**config.mk**
```make
export PLATFORM = ihp-sg13g2
export DESIGN_NAME = turbo_duo_enc
export DESIGN_NICKNAME = d
export VERILOG_FILES = /design/src/rtl/turbo_pkg.sv /design/src/rtl/rsc_duo_enc.sv /design/src/rtl/turbo_duo_enc.sv
export SDC_FILE = /design/constraint.sdc
export NUM_CORES = 1
export LEC_CHECK = 0
export BUFFER_PORTS_ARGS = -buffer_cell sg13g2_buf_2
export CAP_MARGIN = 25
export CORE_ASPECT_RATIO = 1.2
export CORE_MARGIN = 17
export CORE_UTILIZATION = 30
export CTS_BUF_LIST = sg13g2_buf_4
export CTS_CLUSTER_DIAMETER = 200
export DETAILED_ROUTE_END_ITERATION = 12
export GPL_TIMING_DRIVEN = 0
export SLEW_MARGIN = 10
export SYNTH_ARGS = -nofsm -noshare
export SYNTH_HDL_FRONTEND = slang
export SYNTH_HIERARCHICAL = 1
export SYNTH_SLANG_ARGS = --single-unit
export TNS_END_PERCENT = 10
```
**constraint.sdc**
```tcl
create_clock -name clk -period 3.4 [get_ports clk]
set_input_delay 0.51 -clock clk [delete_from_list [all_inputs] [get_ports clk]]
set_output_delay 0.51 -clock clk [all_outputs]
set_load 0.02 [all_outputs]
```
**src/rtl/turbo_pkg.sv**
```systemverilog
// Shared definitions for the duobinary turbo encoder.
// Contents: block lengths per pb_size code, pb_size encodings, symbol counter
// width, block FSM state type and the pb_size -> length decode helper.
// Optional feature macro used by the top: TURBO_PUNCT_EN (rate 2/3 parity mask).
package turbo_pkg;

  localparam int CNT_W = 12;

  localparam logic [CNT_W-1:0] LEN_PB16  = 12'd64;
  localparam logic [CNT_W-1:0] LEN_PB136 = 12'd544;
  localparam logic [CNT_W-1:0] LEN_PB520 = 12'd2080;

  localparam logic [1:0] PB16  = 2'b00;
  localparam logic [1:0] PB136 = 2'b01;
  localparam logic [1:0] PB520 = 2'b10;

  typedef enum logic {
    ST_IDLE = 1'b0,
    ST_RUN  = 1'b1
  } blk_state_e;

  // The reserved code 2'b11 falls through to the largest block.
  function automatic logic [CNT_W-1:0] pb_len(input logic [1:0] pb);
    case (pb)
      PB16:    pb_len = LEN_PB16;
      PB136:   pb_len = LEN_PB136;
      default: pb_len = LEN_PB520;
    endcase
  endfunction

endpackage

```
**src/rtl/rsc_duo_enc.sv**
```systemverilog
// One 8-state recursive systematic duobinary constituent encoder.
// Ports:
//   clk    in   system clock, rising edge
//   n_rst  in   asynchronous active-low reset (state -> 3'b000)
//   en     in   advance the trellis by one symbol this cycle
//   clr    in   with en: return to the zero state instead of advancing
//   u[1:0] in   input symbol {u1,u2}
//   p      out  parity bit for u from the current state (combinational)
// Optional feature macros: none.
module rsc_duo_enc
  import turbo_pkg::*;
(
  input  logic       clk,
  input  logic       n_rst,
  input  logic       en,
  input  logic       clr,
  input  logic [1:0] u,
  output logic       p
);

  // state_q = {s1, s2, s3}
  logic [2:0] state_q;
  logic       w;
  logic [2:0] state_nxt;

  always_comb begin
    w         = state_q[0] ^ u[1] ^ u[0];
    p         = w ^ state_q[1] ^ state_q[0];
    state_nxt = {w, state_q[2] ^ u[0], state_q[1] ^ u[0]};
  end

  always_ff @(posedge clk or negedge n_rst) begin
    if (!n_rst) begin
      state_q <= 3'b000;
    end else if (en) begin
      // Each block starts from the zero state; no trellis termination.
      state_q <= clr ? 3'b000 : state_nxt;
    end
  end

endmodule

```
**src/rtl/turbo_duo_enc.sv**
```systemverilog
// Duobinary turbo encoder core: two constituent encoders (natural and
// interleaved order), block symbol counter / FSM, registered outputs and
// per-symbol parity keep mask.
// Ports:
//   clk           in   system clock, rising edge
//   n_rst         in   asynchronous active-low reset
//   pb_size[1:0]  in   block size select, sampled on symbol 0 of a block
//   din_sys[1:0]  in   natural-order symbol {u1,u2}
//   din_itl[1:0]  in   interleaved-order symbol {u1,u2}
//   din_vld       in   both input symbols valid
//   dout_sys[1:0] out  systematic symbol, 1 cycle after input
//   dout_par[1:0] out  {p2,p1}: p1 natural encoder, p2 interleaved encoder
//   par_mask[1:0] out  {keep p2, keep p1}; 2'b00 when dout_vld is low
//   dout_vld      out  outputs valid
//   blk_last      out  last symbol of a block, qualified by dout_vld
// Handshake: din_vld is a pure valid strobe, no ready/backpressure; one symbol
// per cycle, output valid exactly one cycle later.
// Optional feature macro: TURBO_PUNCT_EN -- when defined the mask punctures to
// rate 2/3 (01 on even symbol index, 10 on odd); otherwise rate 1/2 (11).
module turbo_duo_enc
  import turbo_pkg::*;
(
  input  logic       clk,
  input  logic       n_rst,
  input  logic [1:0] pb_size,
  input  logic [1:0] din_sys,
  input  logic [1:0] din_itl,
  input  logic       din_vld,
  output logic [1:0] dout_sys,
  output logic [1:0] dout_par,
  output logic [1:0] par_mask,
  output logic       dout_vld,
  output logic       blk_last
);

  blk_state_e       state_q;
  logic [CNT_W-1:0] cnt_q;
  logic [CNT_W-1:0] len_q;
  logic [CNT_W-1:0] len_cur;
  logic             last;
  logic             p1;
  logic             p2;
  logic [1:0]       mask_nxt;

  // In IDLE the block length comes straight from pb_size so symbol 0 is
  // judged against the length it is latching; afterwards pb_size is ignored.
  always_comb begin
    len_cur = (state_q == ST_IDLE) ? pb_len(pb_size) : len_q;
    last    = din_vld && (cnt_q == len_cur - CNT_W'(1));
  end

  always_comb begin
`ifdef TURBO_PUNCT_EN
    mask_nxt = cnt_q[0] ? 2'b10 : 2'b01;
`else
    mask_nxt = 2'b11;
`endif
  end

  rsc_duo_enc u_enc_nat (
    .clk   (clk),
    .n_rst (n_rst),
    .en    (din_vld),
    .clr   (last),
    .u     (din_sys),
    .p     (p1)
  );

  rsc_duo_enc u_enc_itl (
    .clk   (clk),
    .n_rst (n_rst),
    .en    (din_vld),
    .clr   (last),
    .u     (din_itl),
    .p     (p2)
  );

  always_ff @(posedge clk or negedge n_rst) begin
    if (!n_rst) begin
      state_q  <= ST_IDLE;
      cnt_q    <= '0;
      len_q    <= LEN_PB16;
      dout_sys <= 2'b00;
      dout_par <= 2'b00;
      par_mask <= 2'b00;
      dout_vld <= 1'b0;
      blk_last <= 1'b0;
    end else begin
      dout_vld <= din_vld;
      blk_last <= last;
      par_mask <= din_vld ? mask_nxt : 2'b00;
      if (din_vld) begin
        dout_sys <= din_sys;
        dout_par <= {p2, p1};
        if (state_q == ST_IDLE) begin
          len_q <= len_cur;
        end
        if (last) begin
          cnt_q   <= '0;
          state_q <= ST_IDLE;
        end else begin
          cnt_q   <= cnt_q + CNT_W'(1);
          state_q <= ST_RUN;
        end
      end
    end
  end

endmodule

```
# Word level (Yosys, flattened, before mapping)
# Cells that the tools add are included.
# word_totals
output_inout_bits	8
word_cells	37
ff_bits	39
inputBits	9
# classes
n_reduce_logical	3
n_eq_ne	2
n_mux	7
bitwise	13
addsub	2
# op_table
op	n
12-bit two-way mux	2
12-bit one-hot mux with 2 select lines	1
12-bit by 1-bit adder with 12-bit output, second input constant	1
12-bit == test	1
12-bit by 1-bit subtractor with 12-bit output, second input constant	1
1-bit XOR	12
3-bit two-way mux	2
2-bit by 1-bit == test with 1-bit output, second input constant	1
2-bit zero test	1
2-bit two-way mux	1
2-bit AND reduction	1
1-bit logical AND	1
1-bit two-way mux	1
1-bit NOT	1

# Depth between registers and ports, before layout
# Gate-level depths: netlist of the first run.
# logic_depth
depth_word	7
depth_mapped	11
depth_no_buf	8

# Modules after synthesis
# The synthesis of the first run kept the hierarchy.
# modules_own_cells
mod	n_inst	cells_per_inst	seq_area_each_um2	area_each_um2
turbo_duo_enc	1	186	1518.7	3200.5
rsc_duo_enc	2	15	147.0	283.0

# Least setup slack after synthesis of the first run
# OpenSTA, ideal clock, no wires.
# synth_path
kind	input -> register
startpoint	in din_vld
endpoint	reg cnt_q[11]
required_ps	3279
n_path_buf	1
arrival_time_ps	1675
setup_ps	121
slack_ps	1604
cell_stages	8
path_cell_list	buf_1 nand4_1 nor3_1 and4_1 and2_1 nand3_1 xor2_1 nor2_1
# synth_via
elab_chain_cells	2
# synth_rtl
item	line_no	text
from (decl)	turbo_duo_enc.sv:28	input logic din_vld,
1-bit logical AND	turbo_duo_enc.sv:49	last = din_vld && (cnt_q == len_cur - CNT_W'(1));
12-bit two-way mux	turbo_duo_enc.sv:98	if (last) begin
to (signal assigned)	turbo_duo_enc.sv:102	cnt_q <= cnt_q + CNT_W'(1);
to (decl)	turbo_duo_enc.sv:37	logic [CNT_W-1:0] cnt_q;
# Several ways; a longest one is shown, not always the timed one.
# A chain may end at the register's enable or synchronous reset.

# Worst setup path in the final report of the first run
# layout_path
startpoint	in din_vld
endpoint	reg u_enc_nat.state_q[1]
# layout_via
elab_chain_cells	2
# layout_rtl
item	line_no	text
1-bit logical AND	turbo_duo_enc.sv:49	
named net last	turbo_duo_enc.sv:40	logic last;
3-bit two-way mux	rsc_duo_enc.sv:37	state_q <= clr ? 3'b000 : state_nxt;
to (signal assigned)	rsc_duo_enc.sv:37	
to (decl)	rsc_duo_enc.sv:22	logic [2:0] state_q;
# The timed path passes the listed nets, and every way through them passes these cells.

==> results of run 1 <==
-- layer usage --
metal | vias up | global-route usage [%]
Metal2 | 679 | 12.2
Metal1 | 845 | -
Metal4 | 0 | 0.108
Metal5 | - | 0
Metal3 | 26 | 6.52
-- worst max-delay path, stage by stage --
cell and delay [ns]:
buf_2 0.07, buf_1 0.17, nand2b_1 0.22, nor3_1 0.24
a221oi_1 0.15, nand3b_1 0.13, nor4_1 0.20, and4_1 0.22
buf_8 0.09, buf_16 0.06, buf_1 0.12, nand2b_1 0.13
o21ai_1 0.08
-- registers in the layout, indices dropped and copies added (netlist names) --
name               count
cnt_q                 12
len_q                 12
u_enc_itl/state_q      3
u_enc_nat/state_q      3
dout_par               2
dout_sys               2
blk_last               1
par_mask               1
state_q                1
-- cells by family (layout without fill, tap and decap cells) --
family / after synthesis / in the layout
simple gates: 90 / 90
buf+inv: 21 / 65
compound gates: 29 / 29
xor+xnor: 31 / 31
mux: 8 / 8
flops: 37 / 37
-- power breakdown --
part / switching [mW] / total (mW) / internal [mW]
clock network: 0.102 / 0.202 / 0.0995
registers: 0.0454 / 0.736 / 0.690
logic: 0.106 / 0.207 / 0.101
total: 0.253 / 1.14 / 0.891
-- cell type report --
| class | instances | share of cell area, % |
|---|---|---|
| plain buffers | 11 | 3.65 |
| clock buffers | 9 | 3.13 |
| clock inverters | 3 | 0.391 |
| inverters | 10 | 1.30 |
| multi-input cells | 158 | 41.9 |
| flip-flops and latches | 37 | 43.4 |
| repair buffers | 32 | 6.26 |
-- placed cells by master (no fill, tap or decap), types with 2 or more instances in the layout --
cell,instances
or3_1,2
nand3_1,8
nor2b_1,5
buf_8,2
a21oi_1,6
buf_2,17
xor2_1,9
a221oi_1,3
nor4_1,4
buf_4,9
xnor2_1,22
dfrbpq_1,37
inv_1,13
and4_1,2
nand4_1,2
a22oi_1,3
and3_1,2
nor3_1,5
mux2_1,8
or2_1,2
nand2_1,11
o21ai_1,16
nand3b_1,3
nor2_1,8
and2_1,13
buf_1,23
nor2_2,9
nand2b_1,12
-- worst paths after layout --
| kind | from | end | depth (start not counted) |
|---|---|---|---|
| max | din_vld | u_enc_nat/state_q[1] | 13 |
| min | len_q[0] | len_q[0] | 1 |
| min in group asynchronous | n_rst | len_q[7] | 2 |
| max reg2reg | len_q[1] | u_enc_nat/state_q[1] | 13 |
| max in group asynchronous | n_rst | cnt_q[4] | 3 |
| min reg2reg | len_q[0] | len_q[0] | 1 |
==> key figures, run 1 <==
Clocking
  • Worst-case clock buffer depth: 2
  • Clock transition at the registers of the reported paths: 0.04 ns
  • Clock latency at the later pin of the worst-skew pair: 0.23 ns
  • CTS tree: done
  • CTS Hold Bufs: 0
  • Post-CTS sizing: 0
  • H-tree depth: 3
  • Num CTS Buffers: 9
  • Clk sinks: 37
  • Post-CTS setup buffer count: 0
  • CTS Root Cell: buf_4

GRT
  • Largest net degree at the start of global routing: 9
  • Global route total overflow: 0
  • First-pass GRT wire length: 10.6 mm
  • Antenna violations before repair: 0
  • Via count of the first global-routing pass: 1,712
  • Overall Global Routing Usage: 4.55%

Route
  • WL final: 6.27 mm
  • Top sig layer: Metal4
  • DRC viols: 0
  • DR WL Metal3: 2.47 mm
  • Avg WL per Cell: 24.1 um
  • Initial drt markers: 49
  • Via count: 1,550
  • Post-route antenna net violation count: 0
  • WL Metal4: 136 um
  • Wl on Metal2: 3.66 mm
  • First-pass DRT Iterations: 4
  • Drt via density: 5.96

Setup path
  • Reg-to-reg slack, setup: 1.13 ns
  • CP arrival: 2.40 ns
  • Critical-path maximum fanout: 8
  • Worst setup SP type: primary input
  • Worst setup EP type: flop
  • Worst EP required: 3.51 ns
  • Critical path type: in2reg

Timing
  • Max-fanout violation count: 0
  • Setup_tns: 0 ns
  • Fmax: 437 MHz
  • Relative slew slack: 86.8%
  • Clock skew: 0.00529 ns
  • RSZ-0062 raised after global routing: no
  • Final setup fails: 0
  • Fin crit share: 67.3%
  • Max-slew violation count: 0
  • Minimum clock period: 2.29 ns
  • Fin Hold WS: 0.284 ns
  • Worst-margin pin slew: 0.330 ns
  • Final worst slack: 1.11 ns
  • Final hold viol count: 0

Place
  • Dpl cell area: 4030 um2
  • Detailed Place HPWL: 4.77 mm
  • Inst Count DP: 248
  • Routability cong.: 0.516
  • IO buf count: 16
  • Worst slack, placed: 0.868 ns

Cells and area
  • Share of cells above drive strength 1: 15.0%
  • Finished Cell Area: 4170 um2
  • N_diodes: 0
  • Register area: 1810 um2
  • Area of the multi-input gates: 1750 um2
  • Fin cells: 260
  • Fillers: 788
  • Post-layout net count: 268
  • Final core utilization: 35.0%
  • Syn-to-layout area delta: 10.8%

Floorplanning
  • Tapcells: 0
  • Die span in y: 157 um
  • # IOs: 17
  • Initial Util: 31.6%
  • Core area: 11,900 um2
  • Core Rows: 31
  • DIE AREA: 21,400 um2
  • Die width: 136 um

Synthesis
  • Number of synthesized register bits: 37
  • Xor and xnor fraction of the mapped netlist area: 11.9%
  • Post-synthesis mux area share: 3.85%
  • Average cell area after synthesis: 17.4 um2
  • Simple-gate share of the synthesized area: 22.9%
  • Cell variety after synth: 31
  • Sequential fraction of the synthesis area: 48.1%
  • Cells after Synth: 216
  • Primary FF master, synth: dfrbpq_1
  • Largest family of logic cells by synthesized area: simple AND/OR/NAND/NOR gates
  • Yosys top cell by area: dfrbpq_1
  • Post-synth net total: 225
  • Count leader, synth: dfrbpq_1
  • Mapped cell area: 3770 um2
  • Most frequent cells after synthesis: 37 x dfrbpq_1, 22 x xnor2_1, 16 x o21ai_1, 13 x and2_1, 12 x nand2b_1
  • Complex-gate fraction of the synthesized area: 7.66%
  • Post-synth top area share: 48.1%
  • Yosys Warn Count: 5
  • Synth area leaders: dfrbpq_1 48%, xnor2_1 8.5%, mux2_1 3.9%, o21ai_1 3.9%, xor2_1 3.5%

Outcome
  • Outcome: complete, no violations

Job
  • Max-capacitance violation count: 0

Power
  • Leak: 501 nW
  • VDD IR max: 1870 uV
  • Cell Pwr Density: 274 nW/um2
  • Power Total: 1.14 mW

Min path
  • Hold Crit Class: reg2reg
Power figures use the tool's default switching activity.
==> run 2: changes to the inputs <==
Clock period 3.4 ns to 2.2 ns, I/O delays scaled along.
==> key figures, run 2 (same netlist as run 1, synthesis figures left out) <==
Setup path
  • Worst setup EP type: flop
  • Critical-path maximum fanout: 8
  • R2r endpoint: u_enc_nat/state_q[1]
  • R2R depth: 14
  • Crit path largest cell delay: 0.19 ns
  • CP arrival: 2.14 ns
  • Critical path type: reg2reg
  • Worst EP required: 2.31 ns
  • R2r startpoint: len_q[1]
  • Critical path endpoint: u_enc_nat/state_q[1]
  • Worst setup SP type: flop
  • CP max-delay cell: dfrbpq_1
  • Reg-to-reg slack, setup: 0.18 ns
  • Critical path origin: len_q[1]
  • Critical Path, Cell by Cell: buf_8, buf_2, nor4_2, nand4_1, buf_4, or3_1, mux2_1, o21ai_1, and4_1, buf_8, buf_16, buf_1, nand2b_2, o21ai_1

GRT
  • Largest net degree at the start of global routing: 9
  • Metal2 Usage GRT: 12.2%
  • Metal4 Usage GRT: 0.108%
  • Global route total overflow: 0
  • First-pass GRT wire length: 10.7 mm
  • Via count of the first global-routing pass: 1,726
  • Overall Global Routing Usage: 4.56%
  • GR peak layer: Metal2
  • Metal3 Use GR: 6.54%
  • Antenna violations before repair: 0

Place
  • Dpl cell area: 4030 um2
  • Inst Count DP: 248
  • Detailed Place HPWL: 4.77 mm
  • IO buf count: 16
  • Routability cong.: 0.516

Route
  • First-pass DRT Iterations: 4
  • Initial drt markers: 50
  • Via count: 1,583
  • Post-route antenna net violation count: 0
  • Drt via density: 6.02
  • DRC viols: 0
  • Avg WL per Cell: 24.0 um
  • WL final: 6.31 mm

Clocking
  • CTS tree: done
  • Clock latency at the later pin of the worst-skew pair: 0.24 ns
  • Clk sinks: 37
  • Worst-case clock buffer depth: 2
  • Num CTS Buffers: 9
  • CTS Root Cell: buf_4
  • H-tree depth: 3
  • Clock transition at the registers of the reported paths: 0.04 ns
  • CTS Hold Bufs: 0

Floorplanning
  • DIE AREA: 21,400 um2
  • Core Rows: 31
  • Core area: 11,900 um2
  • Tapcells: 0
  • Initial Util: 31.6%
  • Die span in y: 157 um
  • # IOs: 17
  • Die width: 136 um

Power
  • Clock share of power: 17.7%
  • Sw Share: 22.3%
  • Leak: 499 nW
  • Cell Pwr Density: 419 nW/um2
  • Power Total: 1.77 mW
  • Net Switching: 0.395 mW
  • Seq pwr share: 64.1%
  • Comb power frac: 18.1%
  • VDD IR max: 2890 uV
  • P_int: 1.38 mW

Cells and area
  • Share of cells above drive strength 1: 17.5%
  • Finished Cell Area: 4230 um2
  • Most frequent cells in the layout: 37 x dfrbpq_1, 22 x buf_1, 22 x xnor2_1
  • Syn-to-layout area delta: 12.2%
  • Post-layout net count: 271
  • Fin cells: 263
  • N_diodes: 0
  • Commonest non-fill, non-tap cell in the layout: dfrbpq_1
  • Leading registers by flop count: cnt_q: 12 flops, len_q: 12 flops
  • Final core utilization: 35.5%

Timing
  • Minimum clock period: 2.02 ns
  • Fin crit share: 91.8%
  • Final setup fails: 0
  • Clock skew: 0.00500 ns
  • RSZ-0062 raised after global routing: no
  • Relative slew slack: 89.0%
  • Max-slew violation count: 0
  • Final hold viol count: 0
  • Fmax: 495 MHz
  • Worst-margin pin slew: 0.277 ns
  • Max-fanout violation count: 0
  • Setup_tns: 0 ns

Min path
  • Hold Crit Class: reg2reg
  • Hold depth: 1
  • HP Start: len_q[0]

Job
  • Max-capacitance violation count: 0

Outcome
  • Outcome: complete, no violations
-- run 2: changes by cell type in the layout (fill, tap and decap cells not counted), sizes merged --
cell  previous run  this run
buf             52        55
-- run 2: final cells by class --
| type | count | area [um2] |
|---|---|---|
| Inverter | 10 | 54.4 |
| Timing Repair Buffer | 35 | 296 |
| Clock inverter | 3 | 16.3 |
| Clock buffer | 9 | 131 |
| Fill cell | 787 | 7700 |
| Sequential cell | 37 | 1810 |
| Multi-Input combinational cell | 158 | 1770 |
| Buffer | 11 | 152 |
-- run 2: worst min-delay path by stage --
| stage | to |
|---|---|
| after floorplan | len_q[7] |
| after global placement | len_q[7] |
| after detailed placement | len_q[0] |
| after CTS | len_q[0] |
| after global routing | len_q[11] |
| final | len_q[0] |
-- run 2: power by group through the flow --
stage / registers [mW] / clock network, mW / logic [mW]
3_5_place_dp: 1.15 / 0 / 0.322
3_3_place_gp: 1.14 / 0 / 0.300
4_1_cts: 1.14 / 0.322 / 0.325
6_report: 1.14 / 0.314 / 0.322
2_1_floorplan: 1.14 / 0 / 0.228
5_1_grt: 1.15 / 0.358 / 0.361
-- run 2: timing repair --
| action | CTS | global route |
|---|---|---|
| gates resized for setup | 0 | 6 |
| pin swaps | 1 | 2 |
| setup endpoints to repair | 14 | 15 |
| setup buffers | 2 | 1 |
-- run 2: critical path, delay by kind of cell (launching register included) --
kind / cells / cell delay (ns)
buffers and inverters: 6 / 0.58
AOI/OAI and AO/OA: 2 / 0.17
muxes: 1 / 0.13
DFF: 1 / 0.19
and+or+nand+nor: 5 / 0.83
-- run 2: routing by layer --
metal / routed length, um / share of wire [%] / vias up
Metal1: - / - / 855
Metal2: 3630 / 58 / 692
Metal3: 2510 / 40 / 36
Metal4: 176 / 2.8 / 0
Metal5: 0 / 0 / -
-- run 2: per-stage QoR --
stage	worst slack (ns)	hold WS, ns
after floorplan	0.511	0.265
after global placement	0.132	0.277
after detailed placement	-0.152	0.275
after CTS	0.0776	0.288
after global routing	0.00264	0.280
final	0.180	0.285
==> run 3: changes to the inputs <==
Settings changed: CELL_PAD_IN_SITES_DETAIL_PLACEMENT set to 1, CELL_PAD_IN_SITES_GLOBAL_PLACEMENT set to 2, PLACE_DENSITY_LB_ADDON set to 0.1.
Clock period 2.2 ns to 2.4 ns, I/O delays scaled along.
==> key figures, run 3 (same netlist as run 1, synthesis figures left out) <==
Floorplanning
  • Die width: 136 um
  • # IOs: 17
  • Core area: 11,900 um2
  • Tapcells: 0
  • Die span in y: 157 um
  • Initial Util: 31.6%
  • DIE AREA: 21,400 um2
  • Core Rows: 31

Cells and area
  • Most frequent cells in the layout: 37 x dfrbpq_1, 25 x buf_1, 22 x xnor2_1
  • N_diodes: 0
  • Area of the multi-input gates: 1750 um2
  • Fin cells: 266
  • Final core utilization: 35.5%
  • Register area: 1810 um2
  • Commonest non-fill, non-tap cell in the layout: dfrbpq_1
  • Share of cells above drive strength 1: 16.5%
  • Fillers: 852
  • Leading registers by flop count: cnt_q: 12 flops, len_q: 12 flops
  • Syn-to-layout area delta: 12.5%
  • Post-layout net count: 274

Route
  • Initial drt markers: 49
  • Wl on Metal2: 3.95 mm
  • Avg WL per Cell: 26.5 um
  • Drt via density: 5.90
  • DR WL Metal3: 3.07 mm
  • DRC viols: 0
  • WL Metal4: 38 um
  • First-pass DRT Iterations: 4
  • Via count: 1,569
  • WL final: 7.06 mm
  • Post-route antenna net violation count: 0

Setup path
  • R2r startpoint: len_q[1]
  • Critical-path maximum fanout: 8
  • Worst setup SP type: flop
  • CP arrival: 2.28 ns
  • Critical path origin: len_q[1]
  • Worst setup EP type: flop
  • Worst EP required: 2.51 ns
  • Critical path type: reg2reg

Clocking
  • Clock transition at the registers of the reported paths: 0.05 ns
  • Num CTS Buffers: 9
  • Worst-case clock buffer depth: 2
  • CTS Root Cell: buf_4
  • H-tree depth: 3
  • Clk sinks: 37
  • Clock latency at the later pin of the worst-skew pair: 0.23 ns
  • CTS Hold Bufs: 0
  • CTS tree: done

Place
  • IO buf count: 16
  • Inst Count DP: 248
  • Detailed Place HPWL: 5.25 mm
  • Routability cong.: 0.471

Power
  • Comb power frac: 17.8%
  • Net Switching: 0.370 mW
  • Seq pwr share: 63.7%
  • VDD IR max: 2280 uV
  • Clock share of power: 18.5%
  • P_int: 1.26 mW
  • Sw Share: 22.6%
  • Leak: 477 nW
  • Cell Pwr Density: 385 nW/um2

Timing
  • Fin crit share: 90.6%
  • Final hold viol count: 0
  • Max-slew violation count: 0
  • Clock skew: 0.00337 ns
  • Max-fanout violation count: 0
  • Minimum clock period: 2.17 ns
  • Fmax: 460 MHz
  • Final setup fails: 0
  • Relative slew slack: 89.1%
  • Worst-margin pin slew: 0.274 ns
  • RSZ-0062 raised after global routing: no

Min path
  • Hold Crit Class: reg2reg
  • HP Start: len_q[7]

GRT
  • Largest net degree at the start of global routing: 9
  • Global route total overflow: 0
  • First-pass GRT wire length: 11.5 mm
  • Overall Global Routing Usage: 4.99%
  • Via count of the first global-routing pass: 1,745
  • Antenna violations before repair: 0

Outcome
  • Outcome: complete, no violations

Job
  • Max-capacitance violation count: 0
-- run 3: repair_timing --
| action | in CTS | in global routing |
|---|---|---|
| setup buffers | 3 | 3 |
| setup endpoints to repair | 3 | 3 |
| gates resized for setup | 1 | 2 |
| pin swaps | 1 | 1 |
-- run 3: power groups by stage --
stage | clock, mW | sequential [mW] | combinational (mW)
global route | 0.335 | 1.05 | 0.330
floorplan | 0 | 1.04 | 0.209
CTS | 0.312 | 1.04 | 0.297
detailed placement | 0 | 1.05 | 0.295
finish | 0.302 | 1.04 | 0.291
global placement | 0 | 1.05 | 0.281
-- run 3: worst max-delay path, cell delays in order, from the launching register on --
cell and delay [ns]:
dfrbpq_1 0.19, buf_8 0.07, buf_1 0.14, nor4_2 0.23, nand4_1 0.14, buf_2 0.12, or3_1 0.17, mux2_1 0.13
o21ai_1 0.12, and4_1 0.20, buf_8 0.10, buf_16 0.07, buf_2 0.15, nand2b_1 0.14, o21ai_1 0.08
-- run 3: final timing paths --
path / to / slack, ns / cells past startpoint
hold reg to reg: len_q[7] / 0.29 / 1
setup / recovery: u_enc_nat/state_q[2] / 0.23 / 14
setup reg to reg: u_enc_nat/state_q[2] / 0.23 / 14
max in group asynchronous: u_enc_nat/state_q[0] / 1.52 / 3
min in group asynchronous: len_q[9] / 0.54 / 2
hold / removal: len_q[7] / 0.29 / 1
-- run 3: metrics by stage --
step,cell area (um2),total power [mW],setup slack [ns],setup TNS [ns],hold slack [ns]
6_report,4240,1.63,0.226,0,0.293
5_1_grt,4240,1.72,0.0161,0,0.311
4_1_cts,4210,1.65,0.0139,0,0.293
3_5_place_dp,4030,1.34,-0.311,-2.38,0.280
3_3_place_gp,3910,1.33,0.111,0,0.281
2_1_floorplan,3770,1.25,0.711,0,0.265
-- run 3: layout make-up --
type,instances,area share (%)
sequential,37,42.8
clock inverter,3,0.385
inverter,10,1.28
buffer,11,3.60
timing repair buffer,38,7.49
clock buffer,9,3.08
multi-input combinational,158,41.4
-- run 3: routing by layer --
metal	vias up	GRT usage [%]	share of wire, %
Metal5	-	0	0
Metal4	0	0	0.54
Metal3	6	7.79	44
Metal2	707	12.7	56
Metal1	856	-	-
